`src/rtl/regfile_np_if.sv`:
```
// regfile_np_if
//   Bus bundle for the parametrised register file.
//   master : drives write function/enables/data, read selects, bulk-clear request
//   slave  : returns read data, busy/clr_done handshake and sticky wrap flags
//   Ports: funsel[1:0], rsel[NREG-1:0], load[WIDTH-1:0], o1sel/o2sel[SELW-1:0],
//          o1/o2[WIDTH-1:0], clr_all_req, busy, clr_done, wrap[NREG-1:0]
interface regfile_np_if #(
  parameter int WIDTH = 8,
  parameter int NREG  = 8,
  parameter int SELW  = $clog2(NREG)
);
  logic [1:0]       funsel;
  logic [NREG-1:0]  rsel;
  logic [WIDTH-1:0] load;
  logic [SELW-1:0]  o1sel;
  logic [SELW-1:0]  o2sel;
  logic [WIDTH-1:0] o1;
  logic [WIDTH-1:0] o2;
  logic             clr_all_req;
  logic             busy;
  logic             clr_done;
  logic [NREG-1:0]  wrap;

  modport master (
    output funsel, rsel, load, o1sel, o2sel, clr_all_req,
    input  o1, o2, busy, clr_done, wrap
  );

  modport slave (
    input  funsel, rsel, load, o1sel, o2sel, clr_all_req,
    output o1, o2, busy, clr_done, wrap
  );
endinterface

```
`src/rtl/regfile_np.sv`:
```
// regfile_np
//   NREG x WIDTH register file: two combinational read ports, one shared
//   multi-register write port (clear/load/decrement/increment), sticky
//   per-register wrap flags and a one-register-per-cycle bulk-clear engine.
//   Ports: clk, rst_n (async, active low), bus (regfile_np_if.slave).
//   Optional: define REGFILE_BYPASS_EN to forward `load` onto o1/o2 in the
//   same cycle a load targets the selected register.

// One register plus its wrap flag.
module regfile_np_cell #(
  parameter int WIDTH = 8
) (
  input  logic             clk,
  input  logic             rst_n,
  input  logic             we,      // write enable, already gated by !busy
  input  logic             clr,     // sweep clear, wins over any write
  input  logic [1:0]       funsel,
  input  logic [WIDTH-1:0] load,
  output logic [WIDTH-1:0] q,
  output logic             wrap
);
  always_ff @(posedge clk or negedge rst_n) begin
    if (!rst_n) begin
      q    <= '0;
      wrap <= 1'b0;
    end else if (clr) begin
      q    <= '0;
      wrap <= 1'b0;
    end else if (we) begin
      case (funsel)
        2'b00: begin q <= '0;   wrap <= 1'b0; end
        2'b01: begin q <= load; wrap <= 1'b0; end
        2'b10: begin
          q <= q - 1'b1;
          if (q == '0) wrap <= 1'b1;
        end
        default: begin
          q <= q + 1'b1;
          if (&q) wrap <= 1'b1;
        end
      endcase
    end
  end
endmodule

module regfile_np #(
  parameter  int WIDTH = 8,
  parameter  int NREG  = 8,
  localparam int SELW  = $clog2(NREG)
) (
  input  logic         clk,
  input  logic         rst_n,
  regfile_np_if.slave  bus
);
  typedef enum logic [1:0] {IDLE, SWEEP, DONE} state_t;

  state_t                       state, state_nxt;
  logic [SELW-1:0]              idx, idx_nxt;
  logic [NREG-1:0][WIDTH-1:0]   regs;
  logic [NREG-1:0]              wrap_q;
  logic                         busy;

  always_ff @(posedge clk or negedge rst_n) begin
    if (!rst_n) begin
      state <= IDLE;
      idx   <= '0;
    end else begin
      state <= state_nxt;
      idx   <= idx_nxt;
    end
  end

  always_comb begin
    state_nxt = state;
    idx_nxt   = idx;
    case (state)
      IDLE: if (bus.clr_all_req) begin
        state_nxt = SWEEP;
        idx_nxt   = '0;
      end
      SWEEP: begin
        // idx wraps back to 0 on the last register since NREG is a power of two
        idx_nxt = idx + 1'b1;
        if (idx == SELW'(NREG - 1)) state_nxt = DONE;
      end
      DONE:    state_nxt = IDLE;
      default: state_nxt = IDLE;
    endcase
  end

  assign busy         = (state != IDLE);
  assign bus.busy     = busy;
  assign bus.clr_done = (state == DONE);
  assign bus.wrap     = wrap_q;

  for (genvar i = 0; i < NREG; i++) begin : g_reg
    regfile_np_cell #(.WIDTH(WIDTH)) u_cell (
      .clk    (clk),
      .rst_n  (rst_n),
      .we     (!busy && bus.rsel[i]),
      .clr    ((state == SWEEP) && (idx == SELW'(i))),
      .funsel (bus.funsel),
      .load   (bus.load),
      .q      (regs[i]),
      .wrap   (wrap_q[i])
    );
  end

`ifdef REGFILE_BYPASS_EN
  logic ld_now;
  assign ld_now = !busy && (bus.funsel == 2'b01);
  assign bus.o1 = (ld_now && bus.rsel[bus.o1sel]) ? bus.load : regs[bus.o1sel];
  assign bus.o2 = (ld_now && bus.rsel[bus.o2sel]) ? bus.load : regs[bus.o2sel];
`else
  assign bus.o1 = regs[bus.o1sel];
  assign bus.o2 = regs[bus.o2sel];
`endif
endmodule

```
`src/flat_wrapper.sv`:
```
// flat-port wrapper written by rule: the top's interface ports become plain ports
module regfile_np_flat 
#(
  parameter  int WIDTH = 8,
  parameter  int NREG  = 8,
  localparam int SELW  = $clog2(NREG)
)
  (clk, rst_n, bus_funsel, bus_rsel, bus_load, bus_o1sel, bus_o2sel, bus_clr_all_req, bus_o1, bus_o2, bus_busy, bus_clr_done, bus_wrap);
  regfile_np_if #(.WIDTH(WIDTH), .NREG(NREG)) bus_i ();
  input  logic clk;
  input  logic rst_n;
  input wire logic [$bits(bus_i.funsel)-1:0] bus_funsel;
  input wire logic [$bits(bus_i.rsel)-1:0] bus_rsel;
  input wire logic [$bits(bus_i.load)-1:0] bus_load;
  input wire logic [$bits(bus_i.o1sel)-1:0] bus_o1sel;
  input wire logic [$bits(bus_i.o2sel)-1:0] bus_o2sel;
  input wire logic [$bits(bus_i.clr_all_req)-1:0] bus_clr_all_req;
  output wire logic [$bits(bus_i.o1)-1:0] bus_o1;
  output wire logic [$bits(bus_i.o2)-1:0] bus_o2;
  output wire logic [$bits(bus_i.busy)-1:0] bus_busy;
  output wire logic [$bits(bus_i.clr_done)-1:0] bus_clr_done;
  output wire logic [$bits(bus_i.wrap)-1:0] bus_wrap;
  assign bus_i.funsel = bus_funsel;
  assign bus_i.rsel = bus_rsel;
  assign bus_i.load = bus_load;
  assign bus_i.o1sel = bus_o1sel;
  assign bus_i.o2sel = bus_o2sel;
  assign bus_i.clr_all_req = bus_clr_all_req;
  assign bus_o1 = bus_i.o1;
  assign bus_o2 = bus_i.o2;
  assign bus_busy = bus_i.busy;
  assign bus_clr_done = bus_i.clr_done;
  assign bus_wrap = bus_i.wrap;
  regfile_np #(.WIDTH(WIDTH), .NREG(NREG)) u_core (.clk(clk), .rst_n(rst_n), .bus(bus_i));
endmodule
```
`config.mk`:
```
export PLATFORM = ihp-sg13g2
export DESIGN_NAME = regfile_np_flat
export DESIGN_NICKNAME = d
export VERILOG_FILES = /design/src/rtl/regfile_np_if.sv /design/src/rtl/regfile_np.sv /design/src/flat_wrapper.sv
export SDC_FILE = /design/constraint.sdc
export NUM_CORES = 1
export LEC_CHECK = 0
export ABC_AREA = 1
export ABC_CLOCK_PERIOD_IN_PS = 1050
export BUFFER_PORTS_ARGS = -buffer_cell sg13g2_buf_2
export CAP_MARGIN = 10
export CORE_MARGIN = 30
export CORE_UTILIZATION = 57
export DETAILED_ROUTE_END_ITERATION = 8
export GPL_ROUTABILITY_DRIVEN = 0
export PLACE_DENSITY_LB_ADDON = 0.05
export SYNTH_ARGS = -nofsm -noshare
export SYNTH_HDL_FRONTEND = slang
export SYNTH_SLANG_ARGS = --single-unit
```
`constraint.sdc`:
```
create_clock -name clk -period 1.05 [get_ports clk]
set_input_delay 0.0525 -clock clk [delete_from_list [all_inputs] [get_ports clk]]
set_output_delay 0.0525 -clock clk [all_outputs]
set_load 0.005 [all_outputs]
```
## Word-level counts from Yosys, hierarchy flattened

Cells that the tools add are included.
Widths: inputs -> output; s select.

| word-level totals | value |
|---|---|
| register bits after elaboration | 77 |
| latch bits | 0 |
| RAM bits | 0 |
| bits in read-only memories | 0 |
| input bits | 27 |
| output and inout port bits | 26 |
| logic and storage cells | 196 |
| memories kept | 0 |

| cells by class | value |
|---|---|
| add/subtract/negate cells | 17 |
| multipliers | 0 |
| divide/modulo/power cells | 0 |
| $lt $le $gt $ge | 2 |
| eq/ne operators | 21 |
| shifts and indexed selects | 0 |
| multiplexer cells | 73 |
| bitwise gates (word level) | 0 |
| reductions and logical operators | 65 |

Operator list:

| kind | number |
|---|---|
| $pmux 8 s3 | 8 |
| $mux 8 | 18 |
| $add 8x1->8 const B | 8 |
| $logic_not 8->1 | 8 |
| $reduce_and 8->1 | 8 |
| $sub 8x1->8 const B | 8 |
| $bmux 8 s3 | 2 |
| $mux 1 | 32 |
| $reduce_bool 4->1 | 8 |
| $ne 3x3->1 const B | 8 |
| $reduce_and 3->1 | 8 |
| $reduce_bool 2->1 | 10 |
| $logic_and 1x1->1 | 16 |
| $pmux 1 s2 | 8 |
| $eq 3x3->1 const B | 4 |
| $lt 3x4->1 const B | 2 |
| $eq 3x2->1 const B | 2 |
| $pmux 3 s2 | 1 |
| $eq 2x1->1 const B | 2 |
| $eq 2x2->1 const B | 2 |
| $logic_not 2->1 | 2 |
| $mux 2 | 2 |
| $ne 2x2->1 const B | 2 |
| $pmux 2 s2 | 1 |
| 7 further kinds | 8 |

## Longest topological paths before layout

Gate-level depths: netlist of the first run.

| logic depth | value |
|---|---|
| depth after elaboration | 5 |
| mapped depth | 17 |
| mapped depth without buffers | 15 |

## By module

A second synthesis of the first run with hierarchy kept.

| unflattened totals | value |
|---|---|
| cells, all modules | 1,302 |
| area, all modules | 14,910.7 um^2 |

Modules (own cells, without submodules):

| module | instances | cells each | area an instance (um^2) | sequential area each (um^2) |
|---|---|---|---|---|
| regfile_np_cell at u_core.g_reg[1].u_cell ... | 6 | 111 | 1,375.1 | 440.9 |
| regfile_np | 1 | 418 | 3,939.0 | 244.9 |
| regfile_np_cell at u_core.g_reg[0].u_cell | 1 | 109 | 1,367.8 | 440.9 |
| regfile_np_cell at u_core.g_reg[7].u_cell | 1 | 109 | 1,353.3 | 440.9 |

## Least setup slack after synthesis of the first run

No wires, ideal clock.

| path | value |
|---|---|
| path type | input port to flip-flop |
| start point | input port bus_funsel[0] |
| end point | register u_core.g_reg[5].u_cell.q[7] |
| data arrival time | 1.059 ns |
| required time | 0.933 ns |
| setup slack | -0.127 ns |
| stages | 16 |
| buffers on the path | 3 |
| cells stage by stage | buf_16 > inv_8 > nand2_2 > buf_8 > buf_16 > xnor2_1 > nand2_2 > nor3_2 > nand2_1 > nand2b_2 > nand2_1 > nand2_1 > nand3_1 > nand2_2 > nand2_2 > nand2_2 |

| on the way | value |
|---|---|
| longest elaborated chain between the ends | 4 |
| elaborated cells between the ends (all ways) | 6 |
| classes of those cells | eq/ne (2); mux (3); reduce/logical (1) |

RTL lines:

| element | line | RTL |
|---|---|---|
| from (decl) | flat_wrapper.sv:12 | `input wire logic [$bits(bus_i.funsel)-1:0] bus_funsel;` |
| $eq 2x2->1, or another cell as far along | regfile_np.sv:30 | `case (funsel)` |
| $pmux 8 s3 * | regfile_np.sv:30 |  |
| $mux 8 * | regfile_np.sv:29 | `end else if (we) begin` |
| $mux 8 * | regfile_np.sv:26 | `end else if (clr) begin` |
| to (signal assigned) | regfile_np.sv:34 | `q <= q - 1'b1;` |
| to (signal assigned) | regfile_np.sv:38 | `q <= q + 1'b1;` |
| to (decl) | regfile_np.sv:19 | `output logic [WIDTH-1:0] q,` |

Every way passes the cells marked *; elsewhere a longest branch is shown, timed or not. The select of a mux whose other input is x is not followed.
A chain may end at the register's enable or synchronous reset.

## Final worst setup path of the first run

| path | value |
|---|---|
| start point | register u_core.g_reg[4].u_cell.q[1] |
| end point | register u_core.g_reg[4].u_cell.q[4] |

| on the way | value |
|---|---|
| longest elaborated chain between the ends | 4 |
| elaborated cells between the ends (all ways) | 5 |
| classes of those cells | add/sub (2); mux (3) |

RTL lines:

| element | line |
|---|---|
| from (decl) | regfile_np.sv:19 |
| from (signal assigned) | regfile_np.sv:34 |
| from (signal assigned) | regfile_np.sv:38 |
| $add 8x1->8 or $sub 8x1->8 (tied branches) | regfile_np.sv:38, regfile_np.sv:34 |
| $pmux 8 s3 * | regfile_np.sv:30 |
| $mux 8 * | regfile_np.sv:29 |
| $mux 8 * | regfile_np.sv:26 |

Marked as above.

==> results.py, run 1 <==
metrics = {
    "timing": {
        "slew_at_the_pin_closest_to_its_max_slew_limit_ns": 0.350,
        "postLayoutSetupSlackWorst_ns": -0.213,
        "hold_ws_ns": 0.0411,
        "setup_repair_after_global_routing_missed_its_margin": "yes",
        "period_share_pct": 120,
        "final.min_clock_period_ns": 1.26,
        "slew_violations": 0,
        "finalSetupViolCount": 72,
        "timing.slew.headroom_pct": 86.1,
        "tns_ns": -6.09,
        "fmax_mhz": 792,
        "pins_over_their_fanout_limit": 1,
        "worst_clock_skew_ns": 0.00310,
        "timing_hold_violations_final": 0,
    },
    "power": {
        "p_sw_share_pct": 37.8,
        "combinationalPowerShare_pct": 52.6,
        "power_switching_mw": 7.94,
        "power.density_cell_area_mw_per_mm2": 1090,
        "clockPowerShare_pct": 16.0,
        "seq_power_share_pct": 31.4,
        "cellLeakagePower_nw": 420,
        "ir_drop_mv": 33.4,
        "internal_power_mw": 13.0,
        "fin_total_pwr_mw": 21.0,
    },
    "clock_tree": {
        "worst_setup_hold_path_clk_slew_ns": 0.03,
        "cts_htree_levels": 4,
        "cts_made_buffers": 17,
        "cts_tree": "built",
        "clock_latency_ns": 0.30,
        "numClockSinks": 77,
        "cts_buffer_depth": 2,
        "clock_root_cell": "sg13g2_buf_8",
    },
    "worst_hold_path": {
        "worstHoldPathType": "in2reg",
    },
    "synthesis": {
        "yosysSeqAreaShare_pct": 28.3,
        "post_synthesis_instance_area_sq_mm": 0.0133,
        "dominantRegCellSynth": "sg13g2_dfrbpq_1",
        "synth.largest_area_cell": "sg13g2_dfrbpq_1",
        "synth_cell_type_count": 31,
        "synth_seq_cells": 77,
        "syn-instance-count": 1155,
        "syn_area_per_cell_sq_um": 11.5,
        "synth.yosys.warnings": 1,
        "synth_area_leaders": "sg13g2_dfrbpq_1 (28%), sg13g2_nand2_1 (13%), sg13g2_o21ai_1 (8.8%)",
        "synth_fp_nets": 1182,
        "synthDominantCellAreaShare_pct": 28.3,
    },
    "worst_setup_path": {
        "endpoint_kind": "flop",
        "startpoint": "u_core.g_reg[4].u_cell.q[1]",
        "critPathMaxFanout": 3,
        "r2r.worst_path.cells": 12,
        "worst_ep_required_time_ns": 1.24,
        "slowest_delay_ns": 0.20,
        "worst_r2r_endpoint": "u_core.g_reg[4].u_cell.q[4]",
        "cp-endpoint": "u_core.g_reg[4].u_cell.q[4]",
        "r2r-start": "u_core.g_reg[4].u_cell.q[1]",
        "timing.critical_path.arrival_ns": 1.45,
        "path_cells": "nand3_1 -> nand2_2 -> nor2b_2 -> nand2_2 -> nand2_2 -> buf_2 -> nor2_2 -> nor2_1 -> xnor2_1 -> o21ai_1 -> nand2_1 -> nand2_1",
        "r2r_slack_ns": -0.21,
        "critical_path.most_common_cell": "sg13g2_nand2_2",
        "critPathLaunchType": "flop",
        "setup.worst_path.class": "reg2reg",
        "crit_path_top_delay_cell": "sg13g2_dfrbpq_2",
    },
    "outcome": {
        "failed_checks": "max-fanout violations, negative setup slack",
        "result_of_the_run": "finished, violations left",
    },
    "global_route": {
        "pin_count_of_the_biggest_net_entering_global_routing": 17,
        "grt_util_all_layers_pct": 12.0,
        "global_route_wire_length_before_repair_mm": 62.4,
        "overflow_left_after_global_routing": 0,
        "number_of_antenna_violations_at_the_first_check_in_global_routing": 0,
        "grt_pass1_vias": 9180,
    },
    "drt": {
        "wire_per_inst_um": 28.0,
        "wl_metal3_mm": 18.2,
        "drtPass1Iterations": 7,
        "drcViolationCount": 0,
        "finalWirelength_mm": 45.1,
        "detail_route.vias_per_cell": 6.48,
        "antenna_left": 0,
        "wl_metal4_mm": 5.63,
        "wl_metal2_mm": 21.1,
        "drtIter0Drc": 1185,
        "vias": 10400,
    },
    "cells_and_area": {
        "final_cell_mix": "sg13g2_buf_1 (296), sg13g2_nand2_1 (184), sg13g2_buf_2 (130), sg13g2_o21ai_1 (129), sg13g2_nand2_2 (104)",
        "layout.cells.non_filler": 1609,
        "antenna_cells_inserted": 0,
        "area_delta_synth_final_pct": 44.9,
        "final_core_util_pct": 83.7,
        "final_net_count": 1635,
        "layout-drive-gt1-share_pct": 35.4,
        "n_fill_cell": 879,
        "seq_area_sq_mm": 0.00386,
        "commonest_non_fill_non_tap_cell_in_the_layout": "sg13g2_buf_1",
        "combined_area_of_the_multi_input_logic_cells_sq_mm": 0.00873,
    },
    "flow_run": {
        "maxCapViolations": 0,
    },
    "floorplanning": {
        "row_count": 40,
        "chipWidth_um": 213,
        "core_area_sq_mm": 0.0231,
        "effective_utilization_at_floorplan_pct": 57.8,
        "design.die.area_sq_mm": 0.0453,
        "floorplan.tapcells": 0,
        "die-height_um": 213,
        "floorplan.io_pins": 53,
    },
    "place": {
        "place.detailed.hpwl_mm": 29.9,
        "place.port_buffers": 52,
        "dp_cells": 1487,
    },
}
[cell usage after synthesis, types with 4 or more instances]
cell type          n
sg13g2_nor3_1     14
sg13g2_nor2b_2     4
sg13g2_nor2_1     71
sg13g2_nand2_1   242
sg13g2_nor4_1      6
sg13g2_nand3_1    61
sg13g2_nand2_2    46
sg13g2_a221oi_1   11
sg13g2_xnor2_1    36
sg13g2_nand2b_1    9
sg13g2_nand4_1    24
sg13g2_buf_1      46
sg13g2_buf_16      6
sg13g2_a21oi_1   116
sg13g2_a21o_1     16
sg13g2_nand3b_1   12
sg13g2_inv_1     136
sg13g2_buf_2       8
sg13g2_o21ai_1   129
sg13g2_dfrbpq_1   77
sg13g2_nor2b_1    15
sg13g2_a22oi_1    38
sg13g2_nor2_2     18
[registers in the layout, indices dropped and copies added, names as in the netlist]
| name | flops |
|---|---|
| u_core.g.u_cell.wrap | 8 |
| u_core.idx | 3 |
| u_core.g.u_cell.q | 64 |
| u_core.state | 2 |
[critical path, delay by kind of cell (launching register included)]
family | cells | cell delay, ns
XOR/XNOR | 1 | 0.10
buffers and inverters | 1 | 0.10
flip-flops | 1 | 0.20
AO/OA/AOI/OAI | 1 | 0.10
AND/OR/NAND/NOR | 9 | 0.66
[timing repair]
action / 4_1_cts / 5_1_grt
setup buffers: 75 / 50
resized for setup: 250 / 171
pin swaps: 105 / 131
hold endpoints to repair: 6 / 0
setup endpoints to repair: 85 / 88
hold buffers: 3 / 0
[cell type report]
type / count / share of cell area [%]
clock buffers: 17 / 3.88
flip-flops and latches: 77 / 20.0
clock inverters: 3 / 0.0845
multi-input cells: 874 / 45.2
inverters: 140 / 5.09
repair buffers: 498 / 25.8
[routing by layer]
metal | vias up | global-route usage (%) | part of all wire [%]
Metal2 | 4744 | 30.3 | 47
Metal4 | 26 | 0.715 | 12
Metal1 | 4799 | - | -
Metal3 | 858 | 18.2 | 40
Metal5 | - | 0 | 0.46
[through the flow]
stage / setup slack, ns / cell area (sq um)
final: -0.213 / 19300
after global routing: -0.280 / 19300
after CTS: -0.136 / 18300
after detailed placement: -0.296 / 16000
after global placement: -0.267 / 16000
after floorplan: -0.127 / 13400
[cells by family after synthesis]
family	Yosys count	synth area share, %
xor gates and xnor gates	38	4.14
AOI/OAI and AO/OA	310	22.5
buffers and inverters	204	11.6
and+or+nand+nor	526	33.5
DFF	77	28.3
[power groups by stage]
| stage | registers, mW | logic, mW | clock network, mW |
|---|---|---|---|
| final | 6.59 | 11.0 | 3.36 |
| after global routing | 6.67 | 11.8 | 3.48 |
| after CTS | 6.42 | 9.26 | 3.36 |
| after detailed placement | 6.28 | 7.75 | 0 |
| after global placement | 6.28 | 7.61 | 0 |
| after floorplan | 6.11 | 4.72 | 0 |
[worst min path at each step]
stage	startpoint	to	slack, ns	depth (start not counted)
final	bus_rsel[2]	u_core.g_reg[2].u_cell.wrap	0.04	4
after global routing	bus_rsel[2]	u_core.g_reg[2].u_cell.wrap	0.04	4
after CTS	bus_rsel[2]	u_core.g_reg[2].u_cell.wrap	0.03	4
after detailed placement	bus_clr_all_req	u_core.state[0]	0.26	2
after global placement	bus_clr_all_req	u_core.state[0]	0.26	2
after floorplan	rst_n	u_core.g_reg[0].u_cell.q[0]	0.15	0
Power figures use the tool's default switching activity.
==> inputs of run 2 (changes only) <==
SETUP_SLACK_MARGIN = 0.02   (was default)
==> run 2 against run 1 <==
Against the previous run:
- the flow still finishes with violations (max-fanout violations, negative setup slack)
- global-route usage rose by 0.56 points
- die area did not move
- utilization rose by 2.6 points
- routed wire length rose by 3.7%
- flip-flop and latch count did not move
- critical path depth did not move
- first-iteration DRC count rose by 2.5%
- critical endpoint is now u_core.g_reg[3].u_cell.q[7]
- largest cell class unchanged
==> results.py, run 2 (synthesis results as in run 1) <==
metrics = {
    "timing": {
        "slew_violations": 0,
        "postLayoutSetupSlackWorst_ns": -0.246,
        "period_share_pct": 123,
        "setup_repair_after_global_routing_missed_its_margin": "yes",
        "fmax_mhz": 772,
        "final.min_clock_period_ns": 1.30,
        "pins_over_their_fanout_limit": 1,
        "slew_at_the_pin_closest_to_its_max_slew_limit_ns": 0.284,
        "timing_hold_violations_final": 0,
        "worst_clock_skew_ns": 0.0146,
        "timing.slew.headroom_pct": 88.7,
        "finalSetupViolCount": 71,
    },
    "place": {
        "place.port_buffers": 52,
        "total_placed_instance_area_sq_mm": 0.0160,
        "dp_cells": 1478,
        "place.detailed.hpwl_mm": 30.4,
    },
    "drt": {
        "wl_metal4_mm": 7.05,
        "drcViolationCount": 0,
        "detail_route.vias_per_cell": 6.62,
        "drtIter0Drc": 1215,
        "wire_per_inst_um": 28.6,
        "finalWirelength_mm": 46.8,
        "wl_metal3_mm": 18.4,
        "wl_metal2_mm": 21.0,
        "antenna_left": 0,
        "drtPass1Iterations": 5,
        "vias": 10800,
    },
    "clock_tree": {
        "clock_root_cell": "sg13g2_buf_8",
        "clock_latency_ns": 0.31,
        "worst_setup_hold_path_clk_slew_ns": 0.03,
        "numClockSinks": 77,
        "cts_htree_levels": 4,
        "cts_made_buffers": 17,
        "cts_buffer_depth": 2,
        "cts_tree": "built",
    },
    "power": {
        "power.density_cell_area_mw_per_mm2": 1100,
        "ir_drop_mv": 31.3,
        "cellLeakagePower_nw": 398,
    },
    "floorplanning": {
        "effective_utilization_at_floorplan_pct": 57.8,
        "row_count": 40,
        "die-height_um": 213,
        "chipWidth_um": 213,
        "floorplan.tapcells": 0,
        "design.die.area_sq_mm": 0.0453,
        "floorplan.io_pins": 53,
        "core_area_sq_mm": 0.0231,
    },
    "worst_setup_path": {
        "timing.critical_path.arrival_ns": 1.49,
        "endpoint_kind": "flop",
        "worst_ep_required_time_ns": 1.24,
        "path_cells": "buf_8 -> buf_8 -> nor2_2 -> buf_1 -> nand4_1 -> nand2_2 -> nand2_1 -> nand2_1 -> nand3_1 -> nand2_1 -> nand2_2 -> nand2_2",
        "critPathMaxFanout": 3,
        "critPathLaunchType": "flop",
        "r2r_slack_ns": -0.25,
        "crit_path_top_delay_cell": "sg13g2_dfrbpq_2",
        "slowest_delay_ns": 0.20,
        "setup.worst_path.class": "reg2reg",
    },
    "global_route": {
        "pin_count_of_the_biggest_net_entering_global_routing": 17,
        "global_route_wire_length_before_repair_mm": 65.2,
        "number_of_antenna_violations_at_the_first_check_in_global_routing": 0,
        "grt_pass1_vias": 9562,
        "overflow_left_after_global_routing": 0,
        "grt_util_all_layers_pct": 12.5,
    },
    "cells_and_area": {
        "area_delta_synth_final_pct": 49.5,
        "final_net_count": 1661,
        "antenna_cells_inserted": 0,
        "final_cell_mix": "sg13g2_buf_1 (308), sg13g2_nand2_1 (169), sg13g2_o21ai_1 (129), sg13g2_buf_2 (123), sg13g2_nand2_2 (119)",
        "commonest_non_fill_non_tap_cell_in_the_layout": "sg13g2_buf_1",
        "most_flop_heavy_register": "u_core.g.u_cell.q",
        "postLayoutCellArea_sq_mm": 0.0199,
        "final_core_util_pct": 86.4,
        "largest_register_ffs": 64,
        "layout-drive-gt1-share_pct": 37.9,
        "reg.largest.list": "u_core.g.u_cell.q x64, u_core.g.u_cell.wrap x8, u_core.idx x3",
        "layout.cells.non_filler": 1635,
    },
    "outcome": {
        "failed_checks": "max-fanout violations, negative setup slack",
        "result_of_the_run": "finished, violations left",
    },
    "flow_run": {
        "maxCapViolations": 0,
    },
    "worst_hold_path": {
        "worstHoldPathType": "in2reg",
    },
}
run 2: cell types whose count changed in the layout (fill, tap and decap cells not counted), sizes merged:
cell         previous run  this run
buf                   512       539
dlygate4sd3             3         2
run 2: timing repair:
action                                  CTS  global route
hold buffers                              2             0
setup buffers                           115            41
resized for setup                       351           147
endpoints found under the hold margin     5             0
endpoints found under the setup margin   86            90
pin swaps                               171           137
run 2: cell type report:
| type | count | area [sq um] |
|---|---|---|
| Timing Repair Buffer | 524 | 5440 |
| Sequential cell | 77 | 3870 |
| Multi-Input combinational cell | 874 | 8810 |
| Clock inverter | 3 | 16.3 |
| Fill cell | 823 | 3150 |
| Clock buffer | 17 | 749 |
| Inverter | 140 | 1040 |
run 2: routing by layer:
metal	vias up	GRT usage [%]	share of wire, %
Metal2	4926	31.8	45
Metal3	970	18.2	39
Metal4	43	1.80	15
Metal5	-	0.00769	0.68
Metal1	4879	-	-
run 2: power by group:
part | internal (mW) | switching [mW]
logic | 5.57 | 6.48
registers | 5.81 | 0.770
clock network | 2.29 | 1.09
run 2: critical path, delay by kind of cell (launching register included):
| kind | cells | cell delay, ns |
|---|---|---|
| buffers and inverters | 3 | 0.27 |
| AND/OR/NAND/NOR | 9 | 0.69 |
| flip-flops | 1 | 0.20 |
run 2: worst paths after layout:
| kind | endpoint | start | depth (start not counted) |
|---|---|---|---|
| setup / recovery | u_core.g_reg[3].u_cell.q[7] | u_core.g_reg[3].u_cell.q[3] | 12 |
| hold / removal | u_core.g_reg[4].u_cell.q[0] | bus_load[0] | 4 |
| setup reg to reg | u_core.g_reg[3].u_cell.q[7] | u_core.g_reg[3].u_cell.q[3] | 12 |
| hold reg to reg | u_core.g_reg[5].u_cell.wrap | u_core.g_reg[5].u_cell.wrap | 2 |
| max in group asynchronous | u_core.g_reg[4].u_cell.q[6] | rst_n | 4 |
| min in group asynchronous | u_core.state[0] | rst_n | 2 |
run 2: stage by stage:
step | setup TNS (ns) | hold WS [ns] | power (mW) | setup WS, ns
after CTS | -1.95 | 0.00410 | 20.0 | -0.116
after global routing | -10.75 | 0.0102 | 22.9 | -0.290
final | -5.63 | 0.0155 | 22.0 | -0.246
after floorplan | -1.61 | 0.150 | 10.8 | -0.127
after global placement | -11.59 | 0.259 | 14.0 | -0.277
after detailed placement | -13.45 | 0.263 | 14.1 | -0.331
==> inputs of run 3 (changes only) <==
CORE_ASPECT_RATIO = 1.2   (was default)
CORE_MARGIN = 24   (was 30)
==> run 3 against run 2 <==
Against the previous run:
- the run still ends with max-fanout violations, negative setup slack unresolved
- sequential power hardly changed
- critical path depth grew 1
- final cell count is 1.0% higher
- fmax up 1.7%
- routed wire length rose by 5.2%
- flip-flop and latch count unchanged
- worst hold slack improved by 0.0079 ns
- via count is 5.1% higher
- critical endpoint is now u_core.g_reg[1].u_cell.q[7]
- largest power group unchanged
==> results.py, run 3 (synthesis results as in run 1) <==
metrics = {
    "power": {
        "power.density_cell_area_mw_per_mm2": 1110,
        "ir_drop_mv": 51.1,
        "cellLeakagePower_nw": 383,
        "fin_total_pwr_mw": 22.1,
    },
    "drt": {
        "finalWirelength_mm": 49.2,
        "wl_metal4_mm": 9.35,
        "drtIter0Drc": 1407,
        "vias": 11400,
        "drtPass1Iterations": 7,
        "wire_per_inst_um": 29.8,
        "drcViolationCount": 0,
        "wl_metal2_mm": 21.3,
        "detail_route.vias_per_cell": 6.88,
        "wl_metal3_mm": 18.2,
        "antenna_left": 0,
    },
    "place": {
        "place.detailed.hpwl_mm": 29.9,
        "place.port_buffers": 52,
        "total_placed_instance_area_sq_mm": 0.0160,
        "dp_cells": 1495,
    },
    "clock_tree": {
        "cts_tree": "built",
        "cts_made_buffers": 17,
        "cts_htree_levels": 4,
        "cts_buffer_depth": 2,
        "clock_root_cell": "sg13g2_buf_8",
        "worst_setup_hold_path_clk_slew_ns": 0.03,
        "clock_latency_ns": 0.30,
        "numClockSinks": 77,
    },
    "floorplanning": {
        "row_count": 43,
        "core_area_sq_mm": 0.0226,
        "chipWidth_um": 188,
        "die-height_um": 216,
        "effective_utilization_at_floorplan_pct": 58.9,
        "floorplan.tapcells": 0,
        "design.die.area_sq_mm": 0.0404,
        "floorplan.io_pins": 53,
    },
    "global_route": {
        "pin_count_of_the_biggest_net_entering_global_routing": 17,
        "grt_pass1_vias": 9353,
        "overflow_left_after_global_routing": 0,
        "global_route_wire_length_before_repair_mm": 63.0,
        "number_of_antenna_violations_at_the_first_check_in_global_routing": 0,
        "grt_util_all_layers_pct": 13.6,
    },
    "cells_and_area": {
        "most_flop_heavy_register": "u_core.g.u_cell.q",
        "final_net_count": 1678,
        "largest_register_ffs": 64,
        "layout.cells.non_filler": 1652,
        "postLayoutCellArea_sq_mm": 0.0199,
        "reg.largest.list": "u_core.g.u_cell.q x64, u_core.g.u_cell.wrap x8, u_core.idx x3",
        "antenna_cells_inserted": 0,
        "commonest_non_fill_non_tap_cell_in_the_layout": "sg13g2_buf_1",
        "layout-drive-gt1-share_pct": 37.2,
        "final_cell_mix": "sg13g2_buf_1 (335), sg13g2_nand2_1 (181), sg13g2_o21ai_1 (129), sg13g2_buf_2 (128), sg13g2_nand2_2 (107)",
        "area_delta_synth_final_pct": 49.6,
    },
    "worst_setup_path": {
        "crit_path_top_delay_cell": "sg13g2_dfrbpq_2",
        "critPathMaxFanout": 3,
        "critical_path.most_common_cell": "sg13g2_nand2_2",
        "worst_ep_required_time_ns": 1.23,
        "endpoint_kind": "flop",
        "critical_path_buf_inv_count": 1,
        "slowest_delay_ns": 0.22,
        "setup.worst_path.class": "reg2reg",
        "path_cells": "inv_2 -> nand2_2 -> nand2_2 -> nor2_2 -> nand2_2 -> nand2_2 -> nand3_1 -> nand2_1 -> nand2_1 -> nand3_1 -> nand2_1 -> nand2_2 -> nand2_2",
        "cp_top_family": "simple AND/OR/NAND/NOR gates",
        "critPathLaunchType": "flop",
        "timing.critical_path.arrival_ns": 1.46,
    },
    "worst_hold_path": {
        "worstHoldPathType": "in2async",
    },
    "timing": {
        "fmax_mhz": 785,
        "period_share_pct": 121,
        "final.min_clock_period_ns": 1.27,
        "tns_ns": -6.65,
        "timing.slew.headroom_pct": 87.3,
        "timing_hold_violations_final": 0,
        "postLayoutSetupSlackWorst_ns": -0.224,
        "finalSetupViolCount": 73,
        "slew_violations": 0,
        "slew_at_the_pin_closest_to_its_max_slew_limit_ns": 0.319,
        "setup_repair_after_global_routing_missed_its_margin": "yes",
        "pins_over_their_fanout_limit": 1,
        "worst_clock_skew_ns": 0.00500,
    },
    "flow_run": {
        "maxCapViolations": 0,
    },
    "outcome": {
        "failed_checks": "max-fanout violations, negative setup slack",
        "result_of_the_run": "finished, violations left",
    },
}
-- run 3: layout make-up --
class / count / area, sq um
multi-input cells: 874 / 8880
fillers: 695 / 2690
repair buffers: 541 / 5360
inverters: 140 / 1060
clock inverters: 3 / 16.3
flip-flops and latches: 77 / 3870
clock buffers: 17 / 749
-- run 3: through the flow --
stage	hold slack [ns]	utilization (%)	worst slack, ns
3_5_place_dp	0.254	70.8	-0.316
5_1_grt	0.0145	88.1	-0.286
2_1_floorplan	0.150	-	-0.127
3_3_place_gp	0.254	70.8	-0.260
6_report	0.0234	88.1	-0.224
4_1_cts	0.00156	82.2	-0.121
-- run 3: power breakdown --
| group | internal (mW) | switching [mW] | total, mW |
|---|---|---|---|
| sequential | 5.80 | 0.812 | 6.61 |
| combinational | 5.47 | 6.65 | 12.1 |
| clock | 2.29 | 1.13 | 3.41 |
| total | 13.6 | 8.59 | 22.1 |
-- run 3: worst paths after layout --
check,startpoint,end,slack (ns),cells past startpoint
min,rst_n,u_core.g_reg[7].u_cell.wrap,0.02,1
max in group asynchronous,rst_n,u_core.g_reg[1].u_cell.q[4],0.64,3
max reg2reg,u_core.g_reg[1].u_cell.q[1],u_core.g_reg[1].u_cell.q[7],-0.22,13
max,u_core.g_reg[1].u_cell.q[1],u_core.g_reg[1].u_cell.q[7],-0.22,13
min reg2reg,u_core.g_reg[5].u_cell.wrap,u_core.g_reg[5].u_cell.wrap,0.28,2
min in group clk,bus_rsel[2],u_core.g_reg[2].u_cell.wrap,0.02,4
-- run 3: what timing repair did --
item	in CTS	in global routing
pin swaps	130	138
setup buffers	95	62
hold buffers	1	0
setup endpoints to repair	88	88
resized for setup	293	195
hold endpoints to repair	1	0
-- run 3: metal layers --
layer | track usage [%] | vias up | part of all wire [%]
Metal5 | 0 | - | 0.82
Metal3 | 19.1 | 1292 | 37
Metal1 | - | 4903 | -
Metal4 | 1.51 | 83 | 19
Metal2 | 36.1 | 5089 | 43
